## src/rtl/easyaxi_txn_sched.sv

```systemverilog
// easyaxi_txn_sched: round-robin transaction scheduler sharing one EASYAXI_TOP
// read/write engine between REQ_NUM requesters. It holds the selected level
// enable until the matching done pulse or a timeout, then enforces an idle gap.
module easyaxi_txn_sched #(
    parameter int REQ_NUM = 2,
    parameter int GAP_CYC = 3,
    parameter int TIMEOUT = 1024,
    parameter int CNT_W   = 16
) (
    input  logic               clk,
    input  logic               rst_n,
    input  logic [REQ_NUM-1:0] req,
    input  logic [REQ_NUM-1:0] req_wr,
    output logic [REQ_NUM-1:0] gnt,
    output logic [REQ_NUM-1:0] cpl,
    output logic               cpl_err,
    output logic               rd_en,
    input  logic               rd_done,
    output logic               wr_en,
    input  logic               wr_done,
    output logic               busy,
    output logic [CNT_W-1:0]   txn_cnt
);

    localparam int PTR_W  = $clog2(REQ_NUM);
    localparam int WAIT_W = $clog2(TIMEOUT);
    localparam int GAP_W  = $clog2(GAP_CYC + 1);

    localparam logic [PTR_W-1:0]  PTR_RST  = PTR_W'(REQ_NUM - 1);
    localparam logic [WAIT_W-1:0] WAIT_MAX = WAIT_W'(TIMEOUT - 1);
    localparam logic [GAP_W-1:0]  GAP_LAST = GAP_W'(GAP_CYC);

    typedef enum logic [1:0] {
        S_IDLE,
        S_RUN,
        S_GAP
    } state_e;

    state_e              state_q, state_d;
    logic [PTR_W-1:0]    ptr_q, ptr_d;      // last granted requester
    logic                dir_q, dir_d;      // 1 = write in flight
    logic [WAIT_W-1:0]   wait_q, wait_d;
    logic [GAP_W-1:0]    gap_q, gap_d;
    logic [REQ_NUM-1:0]  gnt_q, gnt_d;
    logic [REQ_NUM-1:0]  cpl_q, cpl_d;
    logic                cpl_err_q, cpl_err_d;
    logic                rd_en_q, rd_en_d;
    logic                wr_en_q, wr_en_d;
    logic                busy_q, busy_d;
    logic [CNT_W-1:0]    txn_cnt_q, txn_cnt_d;

    logic                req_found;
    logic [PTR_W-1:0]    sel;
    logic                done_match;

    // Round-robin pick: first set req bit searching upward from ptr+1, wrapping.
    always_comb begin
        int               idx;
        logic [PTR_W-1:0] cand;
        // NOTE: every variable gets a default before any branch so no latch is inferred.
        req_found = 1'b0;
        sel       = ptr_q;
        idx       = 0;
        cand      = '0;
        for (int i = 1; i <= REQ_NUM; i++) begin
            idx = int'(ptr_q) + i;
            if (idx >= REQ_NUM) begin
                idx = idx - REQ_NUM;
            end
            cand = PTR_W'(idx);
            if (!req_found && req[cand]) begin
                req_found = 1'b1;
                sel       = cand;
            end
        end
    end

    // Only the done pulse for the direction in flight ends a transaction.
    assign done_match = dir_q ? wr_done : rd_done;

    // Next-state and next-output logic for the IDLE/RUN/GAP sequencer.
    always_comb begin
        state_d   = state_q;
        ptr_d     = ptr_q;
        dir_d     = dir_q;
        wait_d    = wait_q;
        gap_d     = gap_q;
        txn_cnt_d = txn_cnt_q;
        gnt_d     = '0;
        cpl_d     = '0;
        cpl_err_d = 1'b0;
        rd_en_d   = rd_en_q;
        wr_en_d   = wr_en_q;

        case (state_q)
            S_IDLE: begin
                if (req_found) begin
                    state_d    = S_RUN;
                    ptr_d      = sel;
                    dir_d      = req_wr[sel];
                    wait_d     = '0;
                    gnt_d[sel] = 1'b1;
                    rd_en_d    = ~req_wr[sel];
                    wr_en_d    = req_wr[sel];
                end
            end
            S_RUN: begin
                // A done arriving on the timeout cycle still counts as success.
                if (done_match || (wait_q == WAIT_MAX)) begin
                    state_d      = S_GAP;
                    gap_d        = '0;
                    rd_en_d      = 1'b0;
                    wr_en_d      = 1'b0;
                    cpl_d[ptr_q] = 1'b1;
                    if (done_match) begin
                        txn_cnt_d = txn_cnt_q + CNT_W'(1);
                    end else begin
                        cpl_err_d = 1'b1;
                    end
                end else begin
                    wait_d = wait_q + WAIT_W'(1);
                end
            end
            S_GAP: begin
                rd_en_d = 1'b0;
                wr_en_d = 1'b0;
                // Staying until the counter reaches GAP_CYC, plus the IDLE
                // cycle, gives GAP_CYC+2 cycles from enable fall to next rise.
                if (gap_q == GAP_LAST) begin
                    state_d = S_IDLE;
                end else begin
                    gap_d = gap_q + GAP_W'(1);
                end
            end
            default: begin
                state_d = S_IDLE;
                rd_en_d = 1'b0;
                wr_en_d = 1'b0;
            end
        endcase

        busy_d = (state_d != S_IDLE);
    end

    // State and registered outputs; reset drops enables and pulses at once.
    always_ff @(posedge clk or negedge rst_n) begin
        if (!rst_n) begin
            state_q   <= S_IDLE;
            ptr_q     <= PTR_RST;
            dir_q     <= 1'b0;
            wait_q    <= '0;
            gap_q     <= '0;
            gnt_q     <= '0;
            cpl_q     <= '0;
            cpl_err_q <= 1'b0;
            rd_en_q   <= 1'b0;
            wr_en_q   <= 1'b0;
            busy_q    <= 1'b0;
            txn_cnt_q <= '0;
        end else begin
            // NOTE: non-blocking assignments so every flop samples pre-edge values.
            state_q   <= state_d;
            ptr_q     <= ptr_d;
            dir_q     <= dir_d;
            wait_q    <= wait_d;
            gap_q     <= gap_d;
            gnt_q     <= gnt_d;
            cpl_q     <= cpl_d;
            cpl_err_q <= cpl_err_d;
            rd_en_q   <= rd_en_d;
            wr_en_q   <= wr_en_d;
            busy_q    <= busy_d;
            txn_cnt_q <= txn_cnt_d;
        end
    end

    assign gnt     = gnt_q;
    assign cpl     = cpl_q;
    assign cpl_err = cpl_err_q;
    assign rd_en   = rd_en_q;
    assign wr_en   = wr_en_q;
    assign busy    = busy_q;
    assign txn_cnt = txn_cnt_q;

endmodule

```

## config.mk

```make
export PLATFORM = asap7
export DESIGN_NAME = easyaxi_txn_sched
export DESIGN_NICKNAME = d
export VERILOG_FILES = /design/src/rtl/easyaxi_txn_sched.sv
export SDC_FILE = /design/constraint.sdc
export NUM_CORES = 1
export LEC_CHECK = 0
export BUFFER_PORTS_ARGS = -buffer_cell BUFx2_ASAP7_75t_R
export CORE_MARGIN = 1
export CORE_UTILIZATION = 25
export CORNER = TC
export CTS_BUF_LIST = BUFx4_ASAP7_75t_R BUFx8_ASAP7_75t_R
export CTS_CLUSTER_SIZE = 20
export DETAILED_ROUTE_END_ITERATION = 7
export HOLD_SLACK_MARGIN = 12.0
export PLACE_DENSITY = 0.44
export SYNTH_ARGS = -nofsm -noshare
export SYNTH_HDL_FRONTEND = slang
export SYNTH_SLANG_ARGS = --single-unit
```

## constraint.sdc

```tcl
# times in ps, capacitances in fF
create_clock -name clk -period 330 [get_ports clk]
set_clock_uncertainty 20 [all_clocks]
set_input_delay 66 -clock clk [delete_from_list [all_inputs] [get_ports clk]]
set_output_delay 66 -clock clk [all_outputs]
set_load 5 [all_outputs]
```

==> flow_metrics.env, run 1 <==
export IMPL_synth_top_cell_by_area="DFFASRHQNx1"
export IMPL_crit_path_end_kind="flop"
export IMPL_m3_length_um=283
export IMPL_synth_comb_area_leader="simple AND/OR/NAND/NOR gates"
export IMPL_start_util_pct=25.5
export IMPL_clock_sinks=40
export IMPL_die_area_um2=169
export IMPL_synthTopCellsByArea="DFFASRHQNx1, XNOR2x2, INVx1"
export IMPL_chipWidth_um=13.0
export IMPL_hpwlAfterDp_um=413
export IMPL_numCtsBuffers=5
export IMPL_p_per_area_mw_per_mm2=14500
export IMPL_grt_usage_pct=4.24
export IMPL_synth_compound_area_share_pct=13.9
export IMPL_yosys_register_bits=40
export IMPL_ys_flop_type="DFFASRHQNx1"
export IMPL_grt_setup_unrepaired="no"
export IMPL_critPathMaxFanout=8
export IMPL_syn2layout_area_growth_pct=26.0
export IMPL_syn_area_um2=30.2
export IMPL_final_cells=367
export IMPL_fp_row_count=40
export IMPL_cap_violations=0
export IMPL_seq_area_um2=15.2
export IMPL_m4_length_um=26
export IMPL_synthTopCellsByCount="DFFASRHQNx1, INVx1, NOR2x1"
export IMPL_hold_violations=0
export IMPL_drive_gt1_share_pct=31.0
export IMPL_period_share_pct=92.6
export IMPL_finalCriticalPeriod_ps=306
export IMPL_setup_viol=0
export IMPL_crit_arrival_ps=325
export IMPL_yosysWarnings=1
export IMPL_num_fill_cells=634
export IMPL_place_congestion=0.507
export IMPL_yosysUniqueCellTypes=30
export IMPL_drt_pass1_iterations=3
export IMPL_wl_m2_um=226
export IMPL_cp_required_ps=349
export IMPL_multi_input_area_um2=12.8
export IMPL_synth_most_common_cell="DFFASRHQNx1"
export IMPL_post_synth_and_or_nand_nor_area_fraction_pct=21.0
export IMPL_clkLatencyLatePin_ps=57
export IMPL_synth_adder_area_share_pct=0
export IMPL_grt_max_degree=41
export IMPL_place_inst=358
export IMPL_ant_nets=0
export IMPL_postPlaceCellArea_um2=37.1
export IMPL_cts_buffer_depth=2
export IMPL_yosysSeqAreaShare_pct=50.1
export IMPL_vdd_drop_max_v=0.00424
export IMPL_root_buffer="BUFx4"
export IMPL_syn_area_per_cell_um2=0.150
export IMPL_drcViolationCount=0
export IMPL_vias=2060
export IMPL_grt_pass1_wl_um=914
export IMPL_wl_per_cell_um=1.53
export IMPL_cts_setup_buffers=0
export IMPL_cts_tree="done"
export IMPL_synth_top_area_share_pct=50.1
export IMPL_io_pins=32
export IMPL_clock_fmax_mhz=3270
export IMPL_final_nets=294
export IMPL_syn_inst=201
export IMPL_n_antenna_cell=0
export IMPL_status="complete, no violations"
export IMPL_grt_pass1_vias=1969
export IMPL_slew_headroom_pct=43.0
export IMPL_cts_resized=0
export IMPL_core_area_um2=118
export IMPL_async_reset_ff_share_pct=100
export IMPL_maxSlewViolCount=0
export IMPL_die_y_um=13.0
export IMPL_grt_overflow=0
export IMPL_fin_area_um2=38.1
export IMPL_htreeDepth=2
export IMPL_setup_tns_ps=0
export IMPL_drtIter0Drc=53
export IMPL_synthXorXnorAreaFrac_pct=7.57
export IMPL_viasPerCell=5.61
export IMPL_drt_wl_total_um=563
export IMPL_port_buffers=31
export IMPL_clk_pin_slew_worst_paths_ps=23
export IMPL_hold_path_class="input port to asynchronous set/reset pin"
export IMPL_worstMarginPinSlew_ps=183
export IMPL_path_class="flop to flop"
export IMPL_start_kind="flop"
export IMPL_p_leak_nw=26.1
==> state kept, by name, indices dropped and copies added (netlist names) <==
register  cells
wait_q       10
ptr_q         1
wr_en         1
txn_cnt      16
busy          1
state_q       2
rd_en         1
dir_q         1
cpl           2
gnt           2
gap_q         2
cpl_err       1
==> cells by family (layout without fill, tap and decap cells) <==
group	count (synthesis)	in the layout
AND/OR/NAND/NOR	65	65
buffers and inverters	44	91
flip-flops	40	40
AO/OA/AOI/OAI	37	37
XOR/XNOR	14	14
other	1	40
==> layout make-up <==
cell class / instances / share of cell area (%)
repair buffers: 45 / 9.10
well taps: 80 / 6.12
multi-input cells: 116 / 33.7
flip-flops and latches: 40 / 39.8
inverters: 38 / 4.36
tie cells: 40 / 4.59
clock buffers: 8 / 2.33
==> power breakdown <==
part            total, W  internal (W)  switching [W]
combinational   0.000270      0.000107       0.000163
clock          0.0000941     0.0000482      0.0000460
sequential      0.000190      0.000163      0.0000263
==> per-layer routing <==
layer	track usage, %	part of all wire (%)	vias up
M6	0	0	0
M1	-	-	791
M7	0	0	-
M2	9.03	40	1179
M4	1.27	4.6	31
M5	1.98	5.0	0
M3	8.53	50	59
==> placed cells by master, fill, tap and decap left out, types with 2 or more instances in the layout <==
master       synthesis  final
AND2x2               8      8
OAI21x1              9      9
BUFx4                0      7
OR3x1                9      9
XNOR2x1              3      3
TIEHIx1              1     40
AO32x1               2      2
NOR2x1              14     14
OA21x2               3      3
OAI22x1              2      2
INVx1               38     38
OR2x2                2      2
XNOR2x2             11     11
AOI21x1              4      4
OR5x1                3      3
BUFx3                1     13
BUFx2                4     32
AND4x1               3      3
OR4x1               13     13
DFFASRHQNx1         40     40
OA211x2              7      7
AO21x1               8      8
AND3x1               5      5
NAND2x1              4      4
==> stage by stage <==
stage	utilization [%]	hold slack, ps	power (W)	setup WS [ps]
finish	32.2	20.1	0.000553	24.4
global route	32.2	23.2	0.000579	16.1
CTS	32.2	23.0	0.000560	24.5
detailed placement	31.4	37.9	0.000466	24.6
global placement	31.4	36.6	0.000466	27.0
floorplan	-	19.3	0.000398	9.81
==> worst paths after layout <==
| kind | startpoint | to | slack [ps] | depth (start not counted) |
|---|---|---|---|---|
| max in group asynchronous | rst_n | ptr_q | 195 | 1 |
| hold / removal | rst_n | gnt[0] | 20 | 1 |
| min in group clk | req[0] | gnt[1] | 26 | 4 |
| setup / recovery | txn_cnt[4] | txn_cnt[14] | 24 | 5 |
| hold reg to reg | rd_en | rd_en | 37 | 1 |
| setup reg to reg | txn_cnt[4] | txn_cnt[14] | 24 | 5 |
==> critical path: stages (launching register included) <==
cell and delay [ps]:
DFFASRHQNx1 64, OR4x1 40, OR4x1 39, OR3x1 52, OR5x1 58, XNOR2x1 14
==> timing repair <==
action                                 in CTS  in global routing
setup endpoints to repair                   0                  0
endpoints found under the hold margin       1                  0
hold buffers                                1                  0
Note: power is estimated with default switching activity, not from simulation.
==> run 2: changes to the inputs <==
- BUFFER_PORTS_ARGS: -buffer_cell BUFx2_ASAP7_75t_R -> -buffer_cell BUFx4_ASAP7_75t_R
==> flow_metrics.env, run 2 (synthesis gave the netlist of run 1 again) <==
export IMPL_num_fill_cells=583
export IMPL_cp_required_ps=351
export IMPL_cp_top_family="simple AND/OR/NAND/NOR gates"
export IMPL_ant_nets=0
export IMPL_start_kind="flop"
export IMPL_cap_violations=0
export IMPL_wl_per_cell_um=1.50
export IMPL_io_pins=32
export IMPL_clock_fmax_mhz=3270
export IMPL_core_area_um2=118
export IMPL_fp_row_count=40
export IMPL_critPathMaxStageDelay_ps=85
export IMPL_cts_buffer_depth=2
export IMPL_m4_length_um=26
export IMPL_finalPower_w=0.000553
export IMPL_finalCriticalPeriod_ps=306
export IMPL_p_leak_nw=28.0
export IMPL_port_buffers=31
export IMPL_largest_reg_flops=16
export IMPL_n_antenna_cell=0
export IMPL_grt_overflow=0
export IMPL_hold_path_class="input port to flop"
export IMPL_grt_pass1_wl_um=925
export IMPL_slowest_stage="DFFASRHQNx1"
export IMPL_hold_slack_ps=14.9
export IMPL_clkLatencyLatePin_ps=57
export IMPL_die_y_um=13.0
export IMPL_final_nets=292
export IMPL_start_util_pct=25.5
export IMPL_vdd_drop_max_v=0.00445
export IMPL_seq_area_um2=15.2
export IMPL_hpwlAfterDp_um=406
export IMPL_drt_wl_total_um=547
export IMPL_drive_gt1_share_pct=30.5
export IMPL_p_per_area_mw_per_mm2=14300
export IMPL_grt_pass1_vias=1982
export IMPL_setup_viol=0
export IMPL_clk_pin_slew_worst_paths_ps=25
export IMPL_critPathBufInv=0
export IMPL_crit_path_end_kind="flop"
export IMPL_setup_tns_ps=0
export IMPL_place_inst=356
export IMPL_crit_arrival_ps=327
export IMPL_numCtsBuffers=5
export IMPL_drtIter0Drc=64
export IMPL_multi_input_area_um2=12.8
export IMPL_status="complete, no violations"
export IMPL_drt_pass1_iterations=3
export IMPL_vias=2054
export IMPL_die_area_um2=169
export IMPL_wl_m2_um=224
export IMPL_grt_max_degree=41
export IMPL_period_share_pct=92.7
export IMPL_hold_violations=0
export IMPL_final_cells=365
export IMPL_final_cell_mix="DFFASRHQNx1, TIEHIx1, INVx1"
export IMPL_viasPerCell=5.63
export IMPL_m3_length_um=270
export IMPL_drcViolationCount=0
export IMPL_worstMarginPinSlew_ps=102
export IMPL_clock_sinks=40
export IMPL_syn2layout_area_growth_pct=28.2
export IMPL_root_buffer="BUFx4"
export IMPL_htreeDepth=2
export IMPL_critPathMaxFanout=9
export IMPL_path_class="flop to flop"
export IMPL_grt_usage_pct=4.30
export IMPL_highest_layer="M5"
export IMPL_cp_cell_sequence="OR4x1 -> OR3x2 -> NAND3x2 -> OA211x2 -> OR2x2"
export IMPL_place_congestion=0.514
export IMPL_slew_headroom_pct=68.2
export IMPL_cts_setup_buffers=0
export IMPL_maxSlewViolCount=0
export IMPL_chipWidth_um=13.0
export IMPL_cts_tree="done"
export IMPL_grt_setup_unrepaired="no"
run 2: final cells by class:
type	instances	share of cell area, %
tie	40	4.51
multi-input combinational	116	33.1
sequential	40	39.1
clock buffer	6	1.58
tap	80	6.02
clock inverter	2	0.339
timing repair buffer	43	11.0
inverter	38	4.29
run 2: worst paths after layout:
kind / startpoint / endpoint / slack, ps / depth (start not counted)
max reg2reg: wait_q[6] / wait_q[1] / 24 / 5
min: req_wr[0] / wr_en / 15 / 3
max in group asynchronous: rst_n / ptr_q / 224 / 2
max: wait_q[6] / wait_q[1] / 24 / 5
min reg2reg: wr_en / wr_en / 37 / 1
min in group asynchronous: rst_n / wr_en / 16 / 2
run 2: what timing repair did:
action,in CTS,in global routing
hold buffers,1,0
hold endpoints to repair,39,0
resized for setup,0,0
run 2: metal layers:
metal,global-route usage (%),vias up
M1,-,787
M2,9.68,1165
M3,8.20,72
M4,1.29,30
M5,2.00,0
M6,0,0
M7,0,-
run 2: worst reg2reg max path: stages (launching register included):
cell and delay, ps:
DFFASRHQNx1 85, OR4x1 45, OR3x2 48, NAND3x2 38, OA211x2 36, OR2x2 18
run 2: metrics by stage:
stage,setup slack (ps),util (%),area [um^2]
4_1_cts,23.9,32.7,38.8
2_1_floorplan,9.81,-,31.9
5_1_grt,15.5,32.7,38.8
3_3_place_gp,25.4,32.0,37.9
3_5_place_dp,22.2,32.0,37.9
6_report,24.1,32.7,38.8
run 2: power breakdown:
group | switching (W) | internal [W]
logic | 0.000159 | 0.000119
clock network | 0.0000486 | 0.0000348
registers | 0.0000288 | 0.000163
==> run 3: changes to the inputs <==
- ABC_AREA: not set -> 0
- PLACE_DENSITY: 0.44 -> not set
==> flow_metrics.env, run 3 (synthesis gave the netlist of run 1 again) <==
export IMPL_critPathBufInv=0
export IMPL_cp_num_cells=5
export IMPL_place_congestion=0.524
export IMPL_grt_pass1_vias=2042
export IMPL_final_cell_mix="DFFASRHQNx1, TIEHIx1, INVx1"
export IMPL_hold_path_end="wr_en"
export IMPL_setup_tns_ps=0
export IMPL_cp_top_family="simple AND/OR/NAND/NOR gates"
export IMPL_critPathMaxStageDelay_ps=63
export IMPL_crit_path_end_kind="flop"
export IMPL_hpwlAfterDp_um=405
export IMPL_root_buffer="BUFx4"
export IMPL_viasPerCell=5.52
export IMPL_p_clk_share_pct=14.7
export IMPL_critPathMostFrequentCell="OR4x1"
export IMPL_period_share_pct=92.3
export IMPL_seq_area_um2=15.2
export IMPL_r2r_end="txn_cnt[14]"
export IMPL_final_nets=293
export IMPL_cp_required_ps=349
export IMPL_port_buffers=31
export IMPL_clk_pin_slew_worst_paths_ps=24
export IMPL_multi_input_area_um2=12.8
export IMPL_status="complete, no violations"
export IMPL_chipWidth_um=13.0
export IMPL_setup_viol=0
export IMPL_drcViolationCount=0
export IMPL_slew_headroom_pct=67.1
export IMPL_die_area_um2=169
export IMPL_cts_buffer_depth=2
export IMPL_cts_setup_buffers=0
export IMPL_wl_per_cell_um=1.43
export IMPL_cp_cell_sequence="OR4x1 -> OR4x1 -> OR3x1 -> OR5x1 -> XNOR2x1"
export IMPL_htreeDepth=2
export IMPL_start_util_pct=25.5
export IMPL_slowest_stage="DFFASRHQNx1"
export IMPL_vdd_drop_max_v=0.00488
export IMPL_swShare_pct=42.3
export IMPL_crit_path_start="txn_cnt[4]"
export IMPL_grt_overflow=0
export IMPL_worstHoldPathCells=3
export IMPL_drive_gt1_share_pct=30.8
export IMPL_hold_violations=0
export IMPL_reg2reg_slack_ps=25
export IMPL_internal_power_w=0.000320
export IMPL_crit_arrival_ps=323
export IMPL_finalCriticalPeriod_ps=305
export IMPL_clock_fmax_mhz=3280
export IMPL_drt_pass1_iterations=4
export IMPL_fp_row_count=40
export IMPL_ant_nets=0
export IMPL_core_area_um2=118
export IMPL_drtIter0Drc=45
export IMPL_cts_hold_buffers=1
export IMPL_cap_violations=0
export IMPL_start_kind="flop"
export IMPL_p_per_area_mw_per_mm2=14300
export IMPL_syn2layout_area_growth_pct=28.4
export IMPL_vias=2022
export IMPL_worstMarginPinSlew_ps=105
export IMPL_cts_resized=0
export IMPL_reg2reg_depth=5
export IMPL_clock_sinks=40
export IMPL_grt_max_degree=41
export IMPL_clkLatencyLatePin_ps=56
export IMPL_maxSlewViolCount=0
export IMPL_cts_tree="done"
export IMPL_n_antenna_cell=0
export IMPL_seq_power_share_pct=34.1
export IMPL_path_class="flop to flop"
export IMPL_p_leak_nw=28.1
export IMPL_min_from="req_wr[0]"
export IMPL_finalPower_w=0.000554
export IMPL_num_fill_cells=567
export IMPL_largest_reg_flops=16
export IMPL_hold_path_class="input port to flop"
export IMPL_power_frac_comb_pct=51.2
export IMPL_grt_usage_pct=4.04
export IMPL_numCtsBuffers=5
export IMPL_grt_pass1_wl_um=902
export IMPL_grt_setup_unrepaired="no"
export IMPL_p_sw_w=0.000235
export IMPL_drt_wl_total_um=523
export IMPL_rr_startpoint="txn_cnt[4]"
export IMPL_die_y_um=13.0
export IMPL_io_pins=32
export IMPL_critPathMaxFanout=8
## run 3: cell count changes in the layout (fill, tap and decap cells not counted)
cell   change
BUFx3      +1
## run 3: worst reg2reg max path: stages, from the launching register on
cell and delay, ps:
DFFASRHQNx1 63, OR4x1 41, OR4x1 39, OR3x1 52, OR5x1 59, XNOR2x1 14
## run 3: metal layers
metal  wire [um]  GRT usage [%]
M2           211           8.99
M3           257           7.96
M4            35           1.56
M5            19           1.29
M6             0              0
M7             0              0
## run 3: layout make-up
cell class                 instances  area share, %
clock buffer                       6           1.58
clock inverter                     2          0.338
inverter                          38           4.28
multi-input combinational        116           33.1
sequential                        40           39.0
tap                               80           6.01
tie                               40           4.50
timing repair buffer              44           11.2
## run 3: how the worst max path moves through the flow
| stage | endpoint | slack, ps |
|---|---|---|
| final | txn_cnt[14] | 25 |
| after global routing | txn_cnt[14] | 16 |
| after detailed placement | txn_cnt[14] | 24 |
| after global placement | txn_cnt[14] | 27 |
| after floorplan | txn_cnt[14] | 10 |
| after CTS | txn_cnt[14] | 24 |
## run 3: power groups by stage
stage / Sequential, W / Clock [W] / Combinational, W
3_5_place_dp: 0.000193 / 0 / 0.000286
5_1_grt: 0.000192 / 0.0000881 / 0.000300
6_report: 0.000189 / 0.0000812 / 0.000284
4_1_cts: 0.000189 / 0.0000836 / 0.000287
3_3_place_gp: 0.000192 / 0 / 0.000285
2_1_floorplan: 0.000198 / 0 / 0.000200
## run 3: metrics by stage
stage	setup slack, ps	hold WS [ps]	area [um^2]	utilization [%]	std cells
floorplan	9.81	19.3	31.9	-	240
global placement	26.7	36.6	38.0	32.1	357
detailed placement	23.7	37.2	38.0	32.1	357
CTS	24.2	16.3	38.8	32.8	366
global route	16.0	16.3	38.8	32.8	366
finish	25.5	16.6	38.8	32.8	366
